The PDK used here is IHP SG13G2 with a modified .lib file: the timing, capacitance and power values were changed, while the .lef, .gds and wire RC files are unchanged. All results below are for the modified .lib, and differ from what the original PDK gives.

**config.mk**
```make
export PLATFORM = ihp-sg13g2
export DESIGN_NAME = func_table_scanner
export DESIGN_NICKNAME = d
export VERILOG_FILES = /design/src/rtl/func_scan_pkg.sv /design/src/rtl/popcnt_first.sv /design/src/rtl/func_table_scanner.sv
export SDC_FILE = /design/constraint.sdc
export NUM_CORES = 1
export LEC_CHECK = 0
export BUFFER_PORTS_ARGS = -buffer_cell sg13g2_buf_2
export CAP_MARGIN = 20
export CORE_ASPECT_RATIO = 0.9
export CORE_MARGIN = 35
export CORE_UTILIZATION = 62
export CTS_CLUSTER_DIAMETER = 120
export DETAILED_ROUTE_END_ITERATION = 12
export LIB_FILES = /design/modified/sg13g2_stdcell_typ_1p20V_25C.lib
export PLACE_DENSITY = 0.87
export SLEW_MARGIN = 20
export SYNTH_ARGS = -nofsm -noshare
export SYNTH_HDL_FRONTEND = slang
export SYNTH_SLANG_ARGS = --single-unit
```
**constraint.sdc**
```tcl
create_clock -name clk -period 6.2 [get_ports clk]
set_input_delay 0 -clock clk [delete_from_list [all_inputs] [get_ports clk]]
set_output_delay 0 -clock clk [all_outputs]
set_load 0.005 [all_outputs]
```
**src/rtl/func_scan_pkg.sv**
```systemverilog
// Shared definitions for the function-table scanner.
// - scan_state_t   : FSM state encoding used by func_table_scanner
// - N_IN_DEF       : default input-code width of the function block under test
// - FUNC_TABLE_DEF : the team's reference 3-input function table
package func_scan_pkg;

    typedef enum logic [2:0] {
        IDLE,
        DRIVE,
        SAMPLE,
        COMPARE,
        DONE
    } scan_state_t;

    localparam int         N_IN_DEF       = 3;
    localparam logic [7:0] FUNC_TABLE_DEF = 8'h5A;

endpackage

```
**src/rtl/popcnt_first.sv**
```systemverilog
// Combinational mismatch analysis of a truth-table difference vector.
// Ports:
//   diff_i  in   2**N_IN  captured table XOR expected table
//   cnt_o   out  N_IN+1   number of set bits in diff_i (can reach 2**N_IN)
//   first_o out  N_IN     lowest set bit position of diff_i, 0 when diff_i is 0
module popcnt_first #(
    parameter int N_IN = 3
) (
    input  logic [2**N_IN-1:0] diff_i,
    output logic [N_IN:0]      cnt_o,
    output logic [N_IN-1:0]    first_o
);

    // Walking from the top down lets the last hit overwrite first_o, leaving
    // the lowest mismatching index.
    always_comb begin
        cnt_o   = '0;
        first_o = '0;
        for (int i = 2**N_IN - 1; i >= 0; i--) begin
            cnt_o = cnt_o + (N_IN+1)'(diff_i[i]);
            if (diff_i[i]) begin
                first_o = N_IN'(i);
            end
        end
    end

endmodule

```
**src/rtl/func_table_scanner.sv**
```systemverilog
// Reads back the truth table of a combinational N_IN-input function block.
// Sweeps sel_out over every code, holds each code for SETTLE cycles, samples
// fn_in, then compares the captured table with the expected table latched at
// start.
// Ports:
//   clk            in   1        clock, all state changes on posedge
//   reset_n        in   1        synchronous active-low reset
//   start          in   1        scan request, honoured only in IDLE
//   exp_table      in   2**N_IN  expected table (bit i = f(i)), latched at start
//   fn_in          in   1        output of the function block under test
//   sel_out        out  N_IN     code driven to the function block
//   busy           out  1        high from start acceptance through DONE
//   done           out  1        one-cycle pulse, results valid
//   table_out      out  2**N_IN  captured table
//   match          out  1        table_out equals the latched expected table
//   mismatch_cnt   out  N_IN+1   number of mismatching entries
//   first_bad_idx  out  N_IN     lowest mismatching index, 0 on match
module func_table_scanner
    import func_scan_pkg::*;
#(
    parameter int N_IN   = N_IN_DEF,
    parameter int SETTLE = 2
) (
    input  logic                 clk,
    input  logic                 reset_n,
    input  logic                 start,
    input  logic [2**N_IN-1:0]   exp_table,
    input  logic                 fn_in,
    output logic [N_IN-1:0]      sel_out,
    output logic                 busy,
    output logic                 done,
    output logic [2**N_IN-1:0]   table_out,
    output logic                 match,
    output logic [N_IN:0]        mismatch_cnt,
    output logic [N_IN-1:0]      first_bad_idx
);

    localparam int              TW          = 2**N_IN;
    localparam logic [N_IN-1:0] IDX_LAST    = N_IN'(TW - 1);
    localparam logic [3:0]      SETTLE_LAST = 4'(SETTLE - 1);

    scan_state_t       state_q, state_d;
    logic [N_IN-1:0]   idx_q, idx_d;
    logic [3:0]        settle_q, settle_d;
    logic [TW-1:0]     exp_q, exp_d;
    logic [TW-1:0]     table_q, table_d;
    logic              match_q, match_d;
    logic [N_IN:0]     cnt_q, cnt_d;
    logic [N_IN-1:0]   first_q, first_d;

    logic [TW-1:0]     diff;
    logic [N_IN:0]     pc_cnt;
    logic [N_IN-1:0]   pc_first;

    assign diff = table_q ^ exp_q;

    popcnt_first #(
        .N_IN (N_IN)
    ) u_popcnt_first (
        .diff_i  (diff),
        .cnt_o   (pc_cnt),
        .first_o (pc_first)
    );

    always_ff @(posedge clk) begin
        if (!reset_n) begin
            state_q  <= IDLE;
            idx_q    <= '0;
            settle_q <= '0;
            exp_q    <= '0;
            table_q  <= '0;
            match_q  <= 1'b0;
            cnt_q    <= '0;
            first_q  <= '0;
        end else begin
            state_q  <= state_d;
            idx_q    <= idx_d;
            settle_q <= settle_d;
            exp_q    <= exp_d;
            table_q  <= table_d;
            match_q  <= match_d;
            cnt_q    <= cnt_d;
            first_q  <= first_d;
        end
    end

    always_comb begin
        state_d  = state_q;
        idx_d    = idx_q;
        settle_d = settle_q;
        exp_d    = exp_q;
        table_d  = table_q;
        match_d  = match_q;
        cnt_d    = cnt_q;
        first_d  = first_q;
        busy     = (state_q != IDLE);
        done     = 1'b0;

        case (state_q)
            IDLE: begin
                if (start) begin
                    exp_d    = exp_table;
                    table_d  = '0;
                    match_d  = 1'b0;
                    cnt_d    = '0;
                    first_d  = '0;
                    idx_d    = '0;
                    settle_d = '0;
                    state_d  = DRIVE;
                end
            end
            DRIVE: begin
                settle_d = settle_q + 4'd1;
                if (settle_q == SETTLE_LAST) begin
                    state_d = SAMPLE;
                end
            end
            SAMPLE: begin
                table_d[idx_q] = fn_in;
                // Terminal test before increment keeps idx from wrapping, so
                // sel_out parks on the last code after the scan.
                if (idx_q == IDX_LAST) begin
                    state_d = COMPARE;
                end else begin
                    idx_d    = idx_q + 1'b1;
                    settle_d = '0;
                    state_d  = DRIVE;
                end
            end
            COMPARE: begin
                match_d = (diff == '0);
                cnt_d   = pc_cnt;
                first_d = pc_first;
                state_d = DONE;
            end
            DONE: begin
                done    = 1'b1;
                state_d = IDLE;
            end
            default: begin
                state_d = IDLE;
            end
        endcase
    end

    assign sel_out       = idx_q;
    assign table_out     = table_q;
    assign match         = match_q;
    assign mismatch_cnt  = cnt_q;
    assign first_bad_idx = first_q;

endmodule

```
**ihp-sg13g2_excerpts/config.mk**
```make
# Excerpt of ihp-sg13g2/config.mk
# A value set with ?= is a default, which the design's own settings replace.
export DONT_USE_CELLS += \
sg13g2_lgcp_1 \
sg13g2_sighold \
sg13g2_slgcp_1 \
sg13g2_dfrbp_2
export MIN_ROUTING_LAYER    ?= Metal2
export MAX_ROUTING_LAYER    ?= Metal5
```
**ihp-sg13g2_excerpts/tech.lef**
```lef
# Excerpt of ihp-sg13g2/lef/sg13g2_tech.lef
LAYER Metal1
  TYPE ROUTING ;
  DIRECTION HORIZONTAL ;
  PITCH 0.42 ;
  WIDTH 0.16 ;
END Metal1
LAYER Metal2
  TYPE ROUTING ;
  DIRECTION VERTICAL ;
  PITCH 0.48 ;
  WIDTH 0.20 ;
END Metal2
LAYER Metal3
  TYPE ROUTING ;
  DIRECTION HORIZONTAL ;
  PITCH 0.42 ;
  WIDTH 0.20 ;
END Metal3
LAYER Metal4
  TYPE ROUTING ;
  DIRECTION VERTICAL ;
  PITCH 0.48 ;
  WIDTH 0.20 ;
END Metal4
LAYER Metal5
  TYPE ROUTING ;
  DIRECTION HORIZONTAL ;
  PITCH 0.42 ;
  WIDTH 0.20 ;
END Metal5
# Excerpt of ihp-sg13g2/lef/sg13g2_stdcell.lef
SITE CoreSite
  CLASS CORE ;
  SIZE 0.48 BY 3.78 ;
END CoreSite
```
**ihp-sg13g2_excerpts/setRC.tcl**
```tcl
# Excerpt of ihp-sg13g2/setRC.tcl
# kohm/um and pF/um, for estimates until the routed wires are extracted.
set_layer_rc -layer Metal2 -resistance 2.53519E-03 -capacitance 1.69121E-04
set_layer_rc -layer Metal3 -resistance 1.54329E-03 -capacitance 1.82832E-04
set_layer_rc -layer Metal4 -resistance 6.31424E-04 -capacitance 1.66454E-04
set_layer_rc -layer Metal5 -resistance 6.84051E-04 -capacitance 8.57431E-05
set_wire_rc -signal -resistance 2.07259E-03 -capacitance 1.73072E-04
set_wire_rc -clock -resistance 2.48603E-03 -capacitance 1.44812E-04
```
**ihp-sg13g2_excerpts/modified/cells.lib**
```liberty
/* modified .lib: these are not the original PDK's values */
/* Excerpt of the modified library that the flow read. It holds, for a selection of cell families,
   the type with the most total area after synthesis. Some cells of the worst setup path after
   layout are included. Delay tables are given for some arcs of that path, cut to the rows and
   columns near its slews and loads. The other tables are samples, cut to their first index points.
   Other cells, attributes and tables are omitted. */
/* /design/modified/sg13g2_stdcell_typ_1p20V_25C.lib (modified) */
library (sg13g2_stdcell_typ_1p20V_25C) {
  delay_model : table_lookup;
  capacitive_load_unit (1,pf);
  leakage_power_unit : "1pW";
  time_unit : "1ns";
  voltage_unit : "1V";
  input_threshold_pct_fall : 50;
  input_threshold_pct_rise : 50;
  nom_voltage : 1.2;
  output_threshold_pct_fall : 50;
  output_threshold_pct_rise : 50;
  slew_lower_threshold_pct_fall : 20;
  slew_lower_threshold_pct_rise : 20;
  slew_upper_threshold_pct_fall : 80;
  slew_upper_threshold_pct_rise : 80;
  power_lut_template (POWER_7x7ds1) {
    variable_1 : input_transition_time;
    variable_2 : total_output_net_capacitance;
  }
  lu_table_template (TIMING_DELAY_7x7ds1) {
    variable_1 : input_net_transition;
    variable_2 : total_output_net_capacitance;
  }
  power_lut_template (passive_POWER_7x1ds1) {
    variable_1 : input_transition_time;
  }
  cell (sg13g2_a21oi_1) {
    area : 9.072;
    cell_leakage_power : 53.8042;
    pin (Y) {
      direction : "output";
      function : "!((A1*A2)+B1)";
      max_capacitance : 0.3;
      timing () {
        related_pin : "A1";
        timing_sense : negative_unate;
        timing_type : combinational;
        cell_rise (TIMING_DELAY_7x7ds1) {
          index_1 ("0.0186, 0.0966, 0.174");
          index_2 ("0.001, 0.0234");
          values ( \
            "0.0656743, 0.250184", \
            "0.101707, 0.295627", \
            "0.121431, 0.333833" \
          );
        }
      }
    }
    pin (A1) {
      direction : "input";
      capacitance : 0.0046113;
    }
    pin (A2) {
      direction : "input";
      capacitance : 0.00466572;
    }
    pin (B1) {
      direction : "input";
      capacitance : 0.00440378;
    }
  }
  cell (sg13g2_and2_1) {
    area : 9.072;
    cell_leakage_power : 96.327;
    pin (X) {
      direction : "output";
      function : "(A*B)";
      max_capacitance : 0.3;
      timing () {
        related_pin : "A";
        timing_sense : positive_unate;
        timing_type : combinational;
        cell_rise (TIMING_DELAY_7x7ds1) {
          index_1 ("0.0186, 0.0966");
          index_2 ("0.001, 0.0234, 0.039");
          values ( \
            "0.10475, 0.21343, 0.28248", \
            "0.15561, 0.265827, 0.334758" \
          );
        }
      }
    }
    pin (A) {
      direction : "input";
      capacitance : 0.00371214;
    }
    pin (B) {
      direction : "input";
      capacitance : 0.00370274;
    }
  }
  cell (sg13g2_buf_1) {
    area : 7.2576;
    cell_leakage_power : 75.0156;
    pin (X) {
      direction : "output";
      function : "A";
      max_capacitance : 0.3;
      timing () {
        related_pin : "A";
        timing_sense : positive_unate;
        timing_type : combinational;
        cell_rise (TIMING_DELAY_7x7ds1) {
          index_1 ("0.0186, 0.0966, 0.174");
          index_2 ("0.001, 0.0234");
          values ( \
            "0.0770364, 0.178738", \
            "0.12861, 0.231303", \
            "0.160871, 0.264707" \
          );
        }
      }
    }
    pin (A) {
      direction : "input";
      capacitance : 0.00305558;
    }
  }
  cell (sg13g2_dfrbpq_1) {
    area : 48.9888;
    cell_leakage_power : 367.572;
    pin (Q) {
      direction : "output";
      function : "IQ";
      max_capacitance : 0.3;
      timing () {
        related_pin : "CLK";
        timing_sense : non_unate;
        timing_type : rising_edge;
        cell_rise (TIMING_DELAY_7x7ds1) {
          index_1 ("0.0186, 0.0966, 0.174");
          index_2 ("0.001, 0.0234, 0.039");
          values ( \
            "0.243847, 0.345627, 0.4132", \
            "0.302457, 0.405135, 0.472889", \
            "0.342501, 0.44499, 0.512727" \
          );
        }
      }
    }
    pin (CLK) {
      direction : "input";
      capacitance : 0.00371137;
      internal_power () {
        rise_power (passive_POWER_7x1ds1) {
          index_1 ("0.0186, 0.0966");
          values ( \
            "0.0163493, 0.0157775" \
          );
        }
      }
    }
    pin (D) {
      direction : "input";
      capacitance : 0.00190229;
    }
    pin (RESET_B) {
      direction : "input";
      capacitance : 0.00681612;
    }
    ff (IQ,IQN) {
      clear : "RESET_B'";
      clocked_on : "CLK";
      next_state : "D";
    }
  }
  cell (sg13g2_inv_1) {
    area : 5.4432;
    cell_leakage_power : 48.5125;
    pin (Y) {
      direction : "output";
      function : "!(A)";
      max_capacitance : 0.3;
      timing () {
        related_pin : "A";
        timing_sense : negative_unate;
        timing_type : combinational;
        cell_rise (TIMING_DELAY_7x7ds1) {
          index_1 ("0.0186, 0.0966, 0.174");
          index_2 ("0.001, 0.0234");
          values ( \
            "0.0252946, 0.104423", \
            "0.0489951, 0.156676", \
            "0.0608349, 0.198067" \
          );
        }
      }
    }
    pin (A) {
      direction : "input";
      capacitance : 0.00355564;
    }
  }
  cell (sg13g2_mux2_1) {
    area : 18.144;
    cell_leakage_power : 194.608;
    pin (X) {
      direction : "output";
      function : "(!S*A0)+(S*A1)";
      max_capacitance : 0.3;
      timing () {
        related_pin : "A0";
        timing_sense : positive_unate;
        timing_type : combinational;
        cell_rise (TIMING_DELAY_7x7ds1) {
          index_1 ("0.0186, 0.0966, 0.174");
          index_2 ("0.001, 0.0234, 0.039");
          values ( \
            "0.123642, 0.234164, 0.303634", \
            "0.179222, 0.290264, 0.359885", \
            "0.217043, 0.329483, 0.399328" \
          );
        }
      }
      internal_power () {
        related_pin : "S";
        rise_power (POWER_7x7ds1) {
          index_1 ("0.0186, 0.0966");
          index_2 ("0.001, 0.0234, 0.039");
          values ( \
            "0.00853216, 0.00888993, 0.00891578", \
            "0.0084463, 0.00878593, 0.00884082" \
          );
        }
      }
    }
    pin (A0) {
      direction : "input";
      capacitance : 0.00325324;
    }
    pin (A1) {
      direction : "input";
      capacitance : 0.00337499;
    }
    pin (S) {
      direction : "input";
      capacitance : 0.00590886;
    }
  }
  cell (sg13g2_nand2_1) {
    area : 7.2576;
    cell_leakage_power : 38.9979;
    pin (Y) {
      direction : "output";
      function : "!(A*B)";
      max_capacitance : 0.3;
      timing () {
        related_pin : "A";
        timing_sense : negative_unate;
        timing_type : combinational;
        cell_rise (TIMING_DELAY_7x7ds1) {
          index_1 ("0.0186, 0.0966");
          index_2 ("0.001, 0.0234");
          values ( \
            "0.0374847, 0.143319", \
            "0.0721142, 0.213696" \
          );
        }
      }
    }
    pin (A) {
      direction : "input";
      capacitance : 0.00395372;
    }
    pin (B) {
      direction : "input";
      capacitance : 0.00408002;
    }
  }
  cell (sg13g2_nor2_1) {
    area : 7.2576;
    cell_leakage_power : 63.0219;
    pin (Y) {
      direction : "output";
      function : "!(A+B)";
      max_capacitance : 0.3;
      timing () {
        related_pin : "B";
        timing_sense : negative_unate;
        timing_type : combinational;
        cell_fall (TIMING_DELAY_7x7ds1) {
          index_1 ("0.3294, 0.6408, 1.263");
          index_2 ("0.001, 0.0234");
          values ( \
            "0.13154, 0.392618", \
            "0.166788, 0.536299", \
            "0.208228, 0.734215" \
          );
        }
      }
    }
    pin (A) {
      direction : "input";
      capacitance : 0.00453061;
    }
    pin (B) {
      direction : "input";
      capacitance : 0.0043494;
    }
  }
  cell (sg13g2_nor4_1) {
    area : 10.8864;
    pin (Y) {
      direction : "output";
      function : "!(A+B+C+D)";
      max_capacitance : 0.3;
      timing () {
        related_pin : "A";
        timing_sense : negative_unate;
        timing_type : combinational;
        cell_rise (TIMING_DELAY_7x7ds1) {
          index_1 ("0.3294, 0.6408, 1.263");
          index_2 ("0.001, 0.0234, 0.039");
          values ( \
            "0.345748, 0.882722, 1.23566", \
            "0.398926, 0.991754, 1.35701", \
            "0.451669, 1.16063, 1.55593" \
          );
        }
      }
    }
    pin (A) {
      direction : "input";
      capacitance : 0.00445026;
    }
    pin (B) {
      direction : "input";
      capacitance : 0.00447447;
    }
    pin (C) {
      direction : "input";
      capacitance : 0.00442877;
    }
    pin (D) {
      direction : "input";
      capacitance : 0.00422056;
    }
  }
  cell (sg13g2_o21ai_1) {
    area : 9.072;
    cell_leakage_power : 120.308;
    pin (Y) {
      direction : "output";
      function : "!((A1+A2)*B1)";
      max_capacitance : 0.3;
      timing () {
        related_pin : "A1";
        timing_sense : negative_unate;
        timing_type : combinational;
        cell_rise (TIMING_DELAY_7x7ds1) {
          index_1 ("0.0186, 0.0966, 0.174");
          index_2 ("0.001, 0.0234");
          values ( \
            "0.129004, 0.4316", \
            "0.184022, 0.494142", \
            "0.219796, 0.547666" \
          );
        }
      }
    }
    pin (A1) {
      direction : "input";
      capacitance : 0.00451788;
    }
    pin (A2) {
      direction : "input";
      capacitance : 0.0044764;
    }
    pin (B1) {
      direction : "input";
      capacitance : 0.0043009;
    }
  }
  cell (sg13g2_or2_1) {
    area : 9.072;
    cell_leakage_power : 105.703;
    pin (X) {
      direction : "output";
      function : "(A+B)";
      max_capacitance : 0.3;
      timing () {
        related_pin : "A";
        timing_sense : positive_unate;
        timing_type : combinational;
        cell_rise (TIMING_DELAY_7x7ds1) {
          index_1 ("0.0186, 0.0966, 0.174");
          index_2 ("0.001, 0.0234");
          values ( \
            "0.0687674, 0.149256", \
            "0.114107, 0.195234", \
            "0.143346, 0.225534" \
          );
        }
      }
    }
    pin (A) {
      direction : "input";
      capacitance : 0.00269094;
    }
    pin (B) {
      direction : "input";
      capacitance : 0.00250386;
    }
  }
  cell (sg13g2_tiehi) {
    area : 7.2576;
    cell_leakage_power : 51.6788;
    pin (L_HI) {
      direction : "output";
      function : "1";
    }
  }
  cell (sg13g2_xnor2_1) {
    area : 14.5152;
    cell_leakage_power : 167.5;
    pin (Y) {
      direction : "output";
      function : "!(A^B)";
      max_capacitance : 0.3;
      timing () {
        related_pin : "A";
        timing_sense : non_unate;
        timing_type : combinational;
        cell_rise (TIMING_DELAY_7x7ds1) {
          index_1 ("0.0966, 0.174, 0.3294, 0.6408");
          index_2 ("0.001, 0.0234, 0.039");
          values ( \
            "0.155682, 0.415308, 0.58687", \
            "0.18819, 0.468097, 0.641142", \
            "0.231572, 0.561473, 0.745632", \
            "0.286281, 0.711537, 0.924424" \
          );
        }
      }
      timing () {
        related_pin : "B";
        timing_sense : non_unate;
        timing_type : combinational;
        cell_rise (TIMING_DELAY_7x7ds1) {
          index_1 ("0.3294, 0.6408, 1.263");
          index_2 ("0.001, 0.0234, 0.039");
          values ( \
            "0.222695, 0.589946, 0.779391", \
            "0.284683, 0.764687, 0.996176", \
            "0.36354, 1.00413, 1.30261" \
          );
        }
      }
      internal_power () {
        related_pin : "B";
        rise_power (POWER_7x7ds1) {
          index_1 ("0.0186, 0.0966, 0.174");
          index_2 ("0.001, 0.0234, 0.039");
          values ( \
            "0.00867058, 0.00863454, 0.00843783", \
            "0.00830304, 0.00847488, 0.00843312", \
            "0.00830912, 0.00849008, 0.00843014" \
          );
        }
      }
    }
    pin (A) {
      direction : "input";
      capacitance : 0.00708346;
    }
    pin (B) {
      direction : "input";
      capacitance : 0.00641127;
    }
  }
}
```
# results with the modified .lib
Word-level counts from Yosys, hierarchy flattened
Cells that the tools add are included.
{ "totals": {"register_bits": 34, "in_bits": 12, "out_inout_bits": 21, "elab_cells": 70} }
{ "classes": {"addsub": 9, "order_cmp": 2, "n_eq_ne": 9, "mux": 28, "n_bitwise": 1, "reduce_logical": 13} }
{ "ops": {"columns": ["cell", "n"], "rows": [
  ["3-bit two-way mux", 12],
  ["4-bit by 1-bit adder with 4-bit output", 6],
  ["8-bit one-hot mux with 2 select lines", 1],
  ["3-bit one-hot mux with 2 select lines", 2],
  ["3-bit one-hot mux with 4 select lines", 1],
  ["4-bit one-hot mux with 3 select lines", 1],
  ["8-bit bitwise mux", 1],
  ["8-bit logical NOT", 1],
  ["4-bit two-way mux", 2],
  ["8-bit two-way mux", 1],
  ["4-bit one-hot mux with 2 select lines", 1],
  ["2-bit AND reduction", 4],
  ["8-bit bitwise XOR", 1],
  ["3-bit by 2-bit equality test with 1-bit output, second input constant", 2],
  ["3-bit equality test, second input constant", 2],
  ["2-bit != test, second input constant", 3],
  ["3-bit AND reduction", 2],
  ["3-bit nonzero test", 2],
  ["4-bit by 1-bit adder with 4-bit output, second input constant", 1],
  ["4-bit by 1-bit equality test with 1-bit output, second input constant", 1],
  ["3-bit by 4-bit < comparator with 1-bit output, second input constant", 1],
  ["2-bit nonzero test", 2],
  ["3-bit by 1-bit adder with 3-bit output, second input constant", 1],
  ["1-bit demux with 3-bit select", 1],
  ["8 further kinds", 10]
]} }

Depth between registers and ports, before layout
{ "depth": {"ltp_word": 10, "depth_mapped": 8, "ltp_nobuf": 7} }

Hierarchy
Synthesis repeated with hierarchy kept, for this count alone.
{ "hier_totals": {"cells_unflattened": 267, "area_unflattened_um2": 3895.5} }
{ "by_module_without_submodules": {"columns": ["module", "instances", "cells_per_inst", "area_each_um2", "seq_area_each_um2"], "rows": [
  ["func_table_scanner", 1, 199, 3202.4, 1665.6],
  ["popcnt_first", 1, 68, 693.1, 0.0]
]} }

Least setup slack after synthesis
OpenSTA, ideal clock, no wires.
{ "synth_path": {"path_kind": "reg2reg", "start": "reg table_q[7] (netlist: table_out[7])", "end": "reg cnt_q[2] (netlist: mismatch_cnt[2])", "setup_time_ns": 0.254, "arrival_time_ns": 3.239, "required_ns": 5.946, "slack_ns": 2.707, "path_stages_with_launch": 8, "path_buffers": 0, "period_less_slack_ns": 3.493, "cell_sequence": "dfrbpq_1 xnor2_1 xnor2_1 xnor2_1 xnor2_1 nor2_1 nor4_1 nor4_1"} }
{ "synth_between": {"elab_chain_cells": 9} }
{ "synth_rtl": {"columns": ["element", "line_no", "rtl"], "rows": [
  ["from (decl)", "func_table_scanner.sv:46", "logic [TW-1:0] table_q, table_d;"],
  ["from (signal assigned)", "func_table_scanner.sv:80", "table_q <= table_d;"],
  ["8-bit bitwise XOR", "func_table_scanner.sv:55", "assign diff = table_q ^ exp_q;"],
  ["1-bit by 1-bit adder with 2-bit output", "popcnt_first.sv:20", "cnt_o = cnt_o + (N_IN+1)'(diff_i[i]);"],
  ["4-bit by 1-bit adder with 4-bit output (6 in a row)", "popcnt_first.sv:20", null],
  ["4-bit one-hot mux with 2 select lines", "func_table_scanner.sv:99", "case (state_q)"],
  ["to (signal assigned)", "func_table_scanner.sv:82", "cnt_q <= cnt_d;"],
  ["to (decl)", "func_table_scanner.sv:48", "logic [N_IN:0] cnt_q, cnt_d;"]
]} }
Every way passes these cells.
A chain may end at the register's enable or synchronous reset.

Final worst setup path
Same ends and word-level chain as after synthesis.

The excerpt's cells in the synthesized netlist
{ "synth_cells_by_type": {"columns": ["cell", "n", "total_area_um2"], "rows": [
  ["dfrbpq_1", 34, 1665.6],
  ["mux2_1", 17, 308.4],
  ["xnor2_1", 15, 217.7],
  ["a21oi_1", 20, 181.4],
  ["nand2_1", 22, 159.7],
  ["nor2_1", 22, 159.7],
  ["o21ai_1", 13, 117.9],
  ["and2_1", 12, 108.9],
  ["inv_1", 10, 54.4],
  ["nor4_1", 5, 54.4],
  ["buf_1", 6, 43.5],
  ["or2_1", 2, 18.1],
  ["tiehi", 1, 7.3],
  ["other types (11)", 57, 611.3],
  ["all cells", 236, 3708.5]
]} }

Worst setup path after layout, arc by arc
Extracted parasitics: loads include the wires, and delays are computed at the effective capacitance, not at the whole load.
{ "layout_launch": {"path_kind": "reg2reg", "launch_clk_at_ns": 0.4061} }
{ "layout_path_arcs": {"columns": ["cell", "arc", "edges", "wire_delay_in_ns", "input_transition_ns", "output_load_pF", "cell_delay_ns", "out_arrival_ns"], "rows": [
  ["dfrbpq_1", "CLK -> Q", "rise -> rise", 0.0000, 0.0720, 0.0268, 0.4013, 0.8073],
  ["xnor2_1", "A -> Y", "rise -> rise", 0.0002, 0.1789, 0.0372, 0.6241, 1.4316],
  ["xnor2_1", "B -> Y", "rise -> rise", 0.0005, 0.6253, 0.0148, 0.5736, 2.0056],
  ["xnor2_1", "B -> Y", "rise -> rise", 0.0002, 0.4768, 0.0134, 0.4839, 2.4897],
  ["xnor2_1", "A -> Y", "rise -> rise", 0.0001, 0.4020, 0.0329, 0.7130, 3.2028],
  ["nor2_1", "B -> Y", "rise -> fall", 0.0002, 0.6387, 0.0191, 0.4649, 3.6679],
  ["nor4_1", "A -> Y", "fall -> rise", 0.0003, 0.4303, 0.0080, 0.5360, 4.2042],
  ["nor4_1", "A -> Y", "rise -> fall", 0.0001, 0.4059, 0.0027, 0.2568, 4.4612]
]} }
{ "layout_capture": {"arrival_time_ns": 4.4612, "required_ns": 6.3553, "slack_ns": 1.8941} }

# results with the modified .lib
==> metrics.md <==
| Metric | Value |
|---|---|
| Slowest CP cell | xnor2_1 |
| Final setup margin | 1.89 ns |
| Routed wire length | 7580 um |
| Synth unique cells | 24 |
| Avg Vias per Cell | 5.88 |
| P&R area growth vs syn | 19.9% |
| Placer Congestion | 0.503 |
| Seq/Total Area, Yosys | 44.9% |
| Final instance area | 0.00445 mm^2 |
| DR iter-0 viols | 127 |
| Most used cell, CP | xnor2_1 |
| CP endpoint kind | flip-flop |
| Synth top area cells | dfrbpq_1 45%, mux2_1 8.3%, xnor2_1 5.9% |
| Crit-path leading delay family | XOR/XNOR gates |
| Clock sinks | 34 |
| Hold EP | exp_q[3]$_SDFFE_PN0P_ |
| Clk buf depth | 2 |
| Clk_skew | 0.00855 ns |
| CTS tree | built |
| DR WL/cell | 23.6 um |
| NumNets Final | 329 |
| Worst EP required | 6.36 ns |
| Initial antenna violation count | 0 |
| Hold depth | 3 |
| Initial DRT Pass Iterations | 4 |
| Metal4 routed WL | 334 um |
| ANT nets after route | 0 |
| Worst r2r src | table_out[7]$_SDFFE_PN0P_ |
| Yosys reg bits | 34 |
| PortBufs | 32 |
| Fraction of layout cells with a size suffix above 1 | 12.8% |
| Metal2 WL | 4150 um |
| Max-fanout violation count | 0 |
| Hold slack | 0.0377 ns |
| MaxCap Viol Count | 0 |
| Final setup vio count | 0 |
| Clock transition at the registers of the reported paths | 0.07 ns |
| Worst vdd ir | 1.76 mV |
| Buffers and inverters on the worst path | 0 |
| Die area | 0.0217 mm^2 |
| Post-placement cell area | 0.00427 mm^2 |
| Final worst path period share | 69.5% |
| CTS root buffer | buf_4 |
| Vias in the first global route | 1853 |
| DRC violations left | 0 |
| Remaining global-route overflow | 0 |
| Via Count | 1886 |
| Routed length on Metal3 | 3060 um |
| Clock buffer count from CTS | 9 |
| Worst-Margin Slew | 0.839 ns |
| Fmax | 0.232 GHz |
| CP Cell Sequence | xnor2_1 -> xnor2_1 -> xnor2_1 -> xnor2_1 -> nor2_1 -> nor4_1 -> nor4_1 |
| Pin count of the biggest net entering global routing | 9 |
| CP Data Arrival Time | 4.46 ns |
| Crit path max fanout | 6 |
| Setup_tns | 0 ns |
| Tapcell Cnt | 0 |
| Mapped Cells | 236 |
| Clock Latency Late Sink | 0.41 ns |
| Die Y-Extent | 143 um |
| Detailed-placement wirelength estimate | 6140 um |
| Hold crit path type | input port to flip-flop |
| Hold Startpoint | exp_table[3] |
| RSZ-0062 raised after global routing | false |
| Post-synth top area cell | dfrbpq_1 |
| Worst relative slew slack | 66.6% |
| Ant diodes | 0 |
| Worst Reg-to-Reg Cells | 7 |
| Core area | 0.00552 mm^2 |
| R2R Setup Slk | 1.89 ns |
| Die W | 152 um |
| CP Launch Type | flip-flop |
| Worst r2r dst | mismatch_cnt[2]$_SDFFE_PN0P_ |
| Hold Fails Final Rpt | 0 |
| Synth top area share | 44.9% |
| Syn avg cell area | 15.7 um^2 |
| Minimum clock period | 4.31 ns |
| Pleak | 68.3 nW |
| Ys Warns | 1 |
| Status | complete, no violations |
| Pre-CTS WS | 2.07 ns |
| Initial Util | 67.2% |
| Post-Syn Area | 0.00371 mm^2 |
| First-pass GRT wire length | 11800 um |
| Post_cts resized | 0 |
| Global-route usage over all layers | 4.84% |
| Final Max Slew Viols | 0 |
| H-tree depth | 3 |
| CP peak stage delay | 0.71 ns |
| Number of top-level pins | 33 |
| WS Path Type | flip-flop to flip-flop |
| Power per cell area | 152 mW/mm^2 |
| Row count | 18 |
worst min-delay path: stages:
cell and delay (ns):
buf_2 0.09, mux2_1 0.18, and2_1 0.13
Yosys cell counts (all sizes together):
| library cell | number |
|---|---|
| o21ai | 13 |
| and2 | 12 |
| xor2 | 5 |
| nand4 | 7 |
| nor2b | 4 |
| or4 | 1 |
| tiehi | 1 |
| a221oi | 4 |
| nand2 | 22 |
| dfrbpq | 34 |
| nor4 | 5 |
| nor3 | 10 |
| nand3 | 13 |
| mux2 | 17 |
| and4 | 2 |
| inv | 10 |
| a21oi | 20 |
| nor2 | 22 |
| and3 | 3 |
| buf | 6 |
| xnor2 | 15 |
| or2 | 2 |
| a22oi | 3 |
| nand2b | 5 |
report_power, final:
| group | switching, W | internal [W] |
|---|---|---|
| Clock | 0.0000657 | 0.0000709 |
| Sequential | 0.00000584 | 0.000448 |
| Combinational | 0.0000534 | 0.0000319 |
metrics by stage:
step | std cells | utilization (%) | power (W)
6_report | 321 | 80.6 | 0.000676
5_1_grt | 321 | 80.6 | 0.000695
4_1_cts | 320 | 80.3 | 0.000676
3_5_place_dp | 305 | 77.3 | 0.000546
3_3_place_gp | 305 | 77.3 | 0.000544
2_1_floorplan | 269 | - | 0.000527
kinds of logic after synthesis:
group / after synthesis / share of synthesized area, %
AOI/OAI and AO/OA: 40 / 10.5
xor gates and xnor gates: 20 / 7.83
buffers and inverters: 16 / 2.64
DFF: 34 / 44.9
muxes: 17 / 8.32
other: 1 / 0.196
and+or+nand+nor: 108 / 25.6
sequential cells by signal, summed over array words and instances (netlist names):
signal,cells
exp_q,8
first_bad_idx,3
match,1
mismatch_cnt,4
sel_out,3
settle_q,4
state_q,3
table_out,8
area by class of cell:
| class | instances | area [um^2] |
|---|---|---|
| multi-input cells | 185 | 1940 |
| flip-flops and latches | 34 | 1670 |
| fillers | 243 | 1070 |
| repair buffers | 43 | 379 |
| tie cells | 34 | 247 |
| clock buffers | 9 | 131 |
| inverters | 10 | 54.4 |
| clock inverters | 6 | 32.7 |
how the worst max path moves through the flow:
stage                                   end  slack (ns)  cells after the start                      start
2_1_floorplan  mismatch_cnt[2]$_SDFFE_PN0P_        2.71                      7  table_out[7]$_SDFFE_PN0P_
3_3_place_gp   mismatch_cnt[2]$_SDFFE_PN0P_        2.53                      7  table_out[7]$_SDFFE_PN0P_
3_5_place_dp   mismatch_cnt[2]$_SDFFE_PN0P_        2.07                      7  table_out[7]$_SDFFE_PN0P_
4_1_cts        mismatch_cnt[2]$_SDFFE_PN0P_        2.02                      7  table_out[7]$_SDFFE_PN0P_
5_1_grt        mismatch_cnt[2]$_SDFFE_PN0P_        1.60                      7  table_out[7]$_SDFFE_PN0P_
6_report       mismatch_cnt[2]$_SDFFE_PN0P_        1.89                      7  table_out[7]$_SDFFE_PN0P_
routing by layer:
| layer | vias up | part of all wire, % | track usage [%] |
|---|---|---|---|
| Metal1 | 990 | - | - |
| Metal2 | 831 | 55 | 13.4 |
| Metal3 | 63 | 40 | 6.87 |
| Metal4 | 2 | 4.4 | 0 |
| Metal5 | - | 0.40 | 0 |
cell usage in the layout, fill, tap and decap left out, drive strengths merged:
master	n
buf	51
dfrbpq	34
tiehi	34
nor2	22
nand2	22
a21oi	20
mux2	17
inv	16
xnor2	15
nand3	13
o21ai	13
and2	12
nor3	10
nand4	7
nand2b	5
nor4	5
xor2	5
nor2b	4
a221oi	4
a22oi	3
and3	3
and4	2
or2	2
or4	1
dlygate4sd3	1
what timing repair did:
item,CTS,global route
setup buffers,0,0
endpoints found under the hold margin,0,1
hold buffers,0,1
No activity file was read; power rests on OpenSTA's default activity.
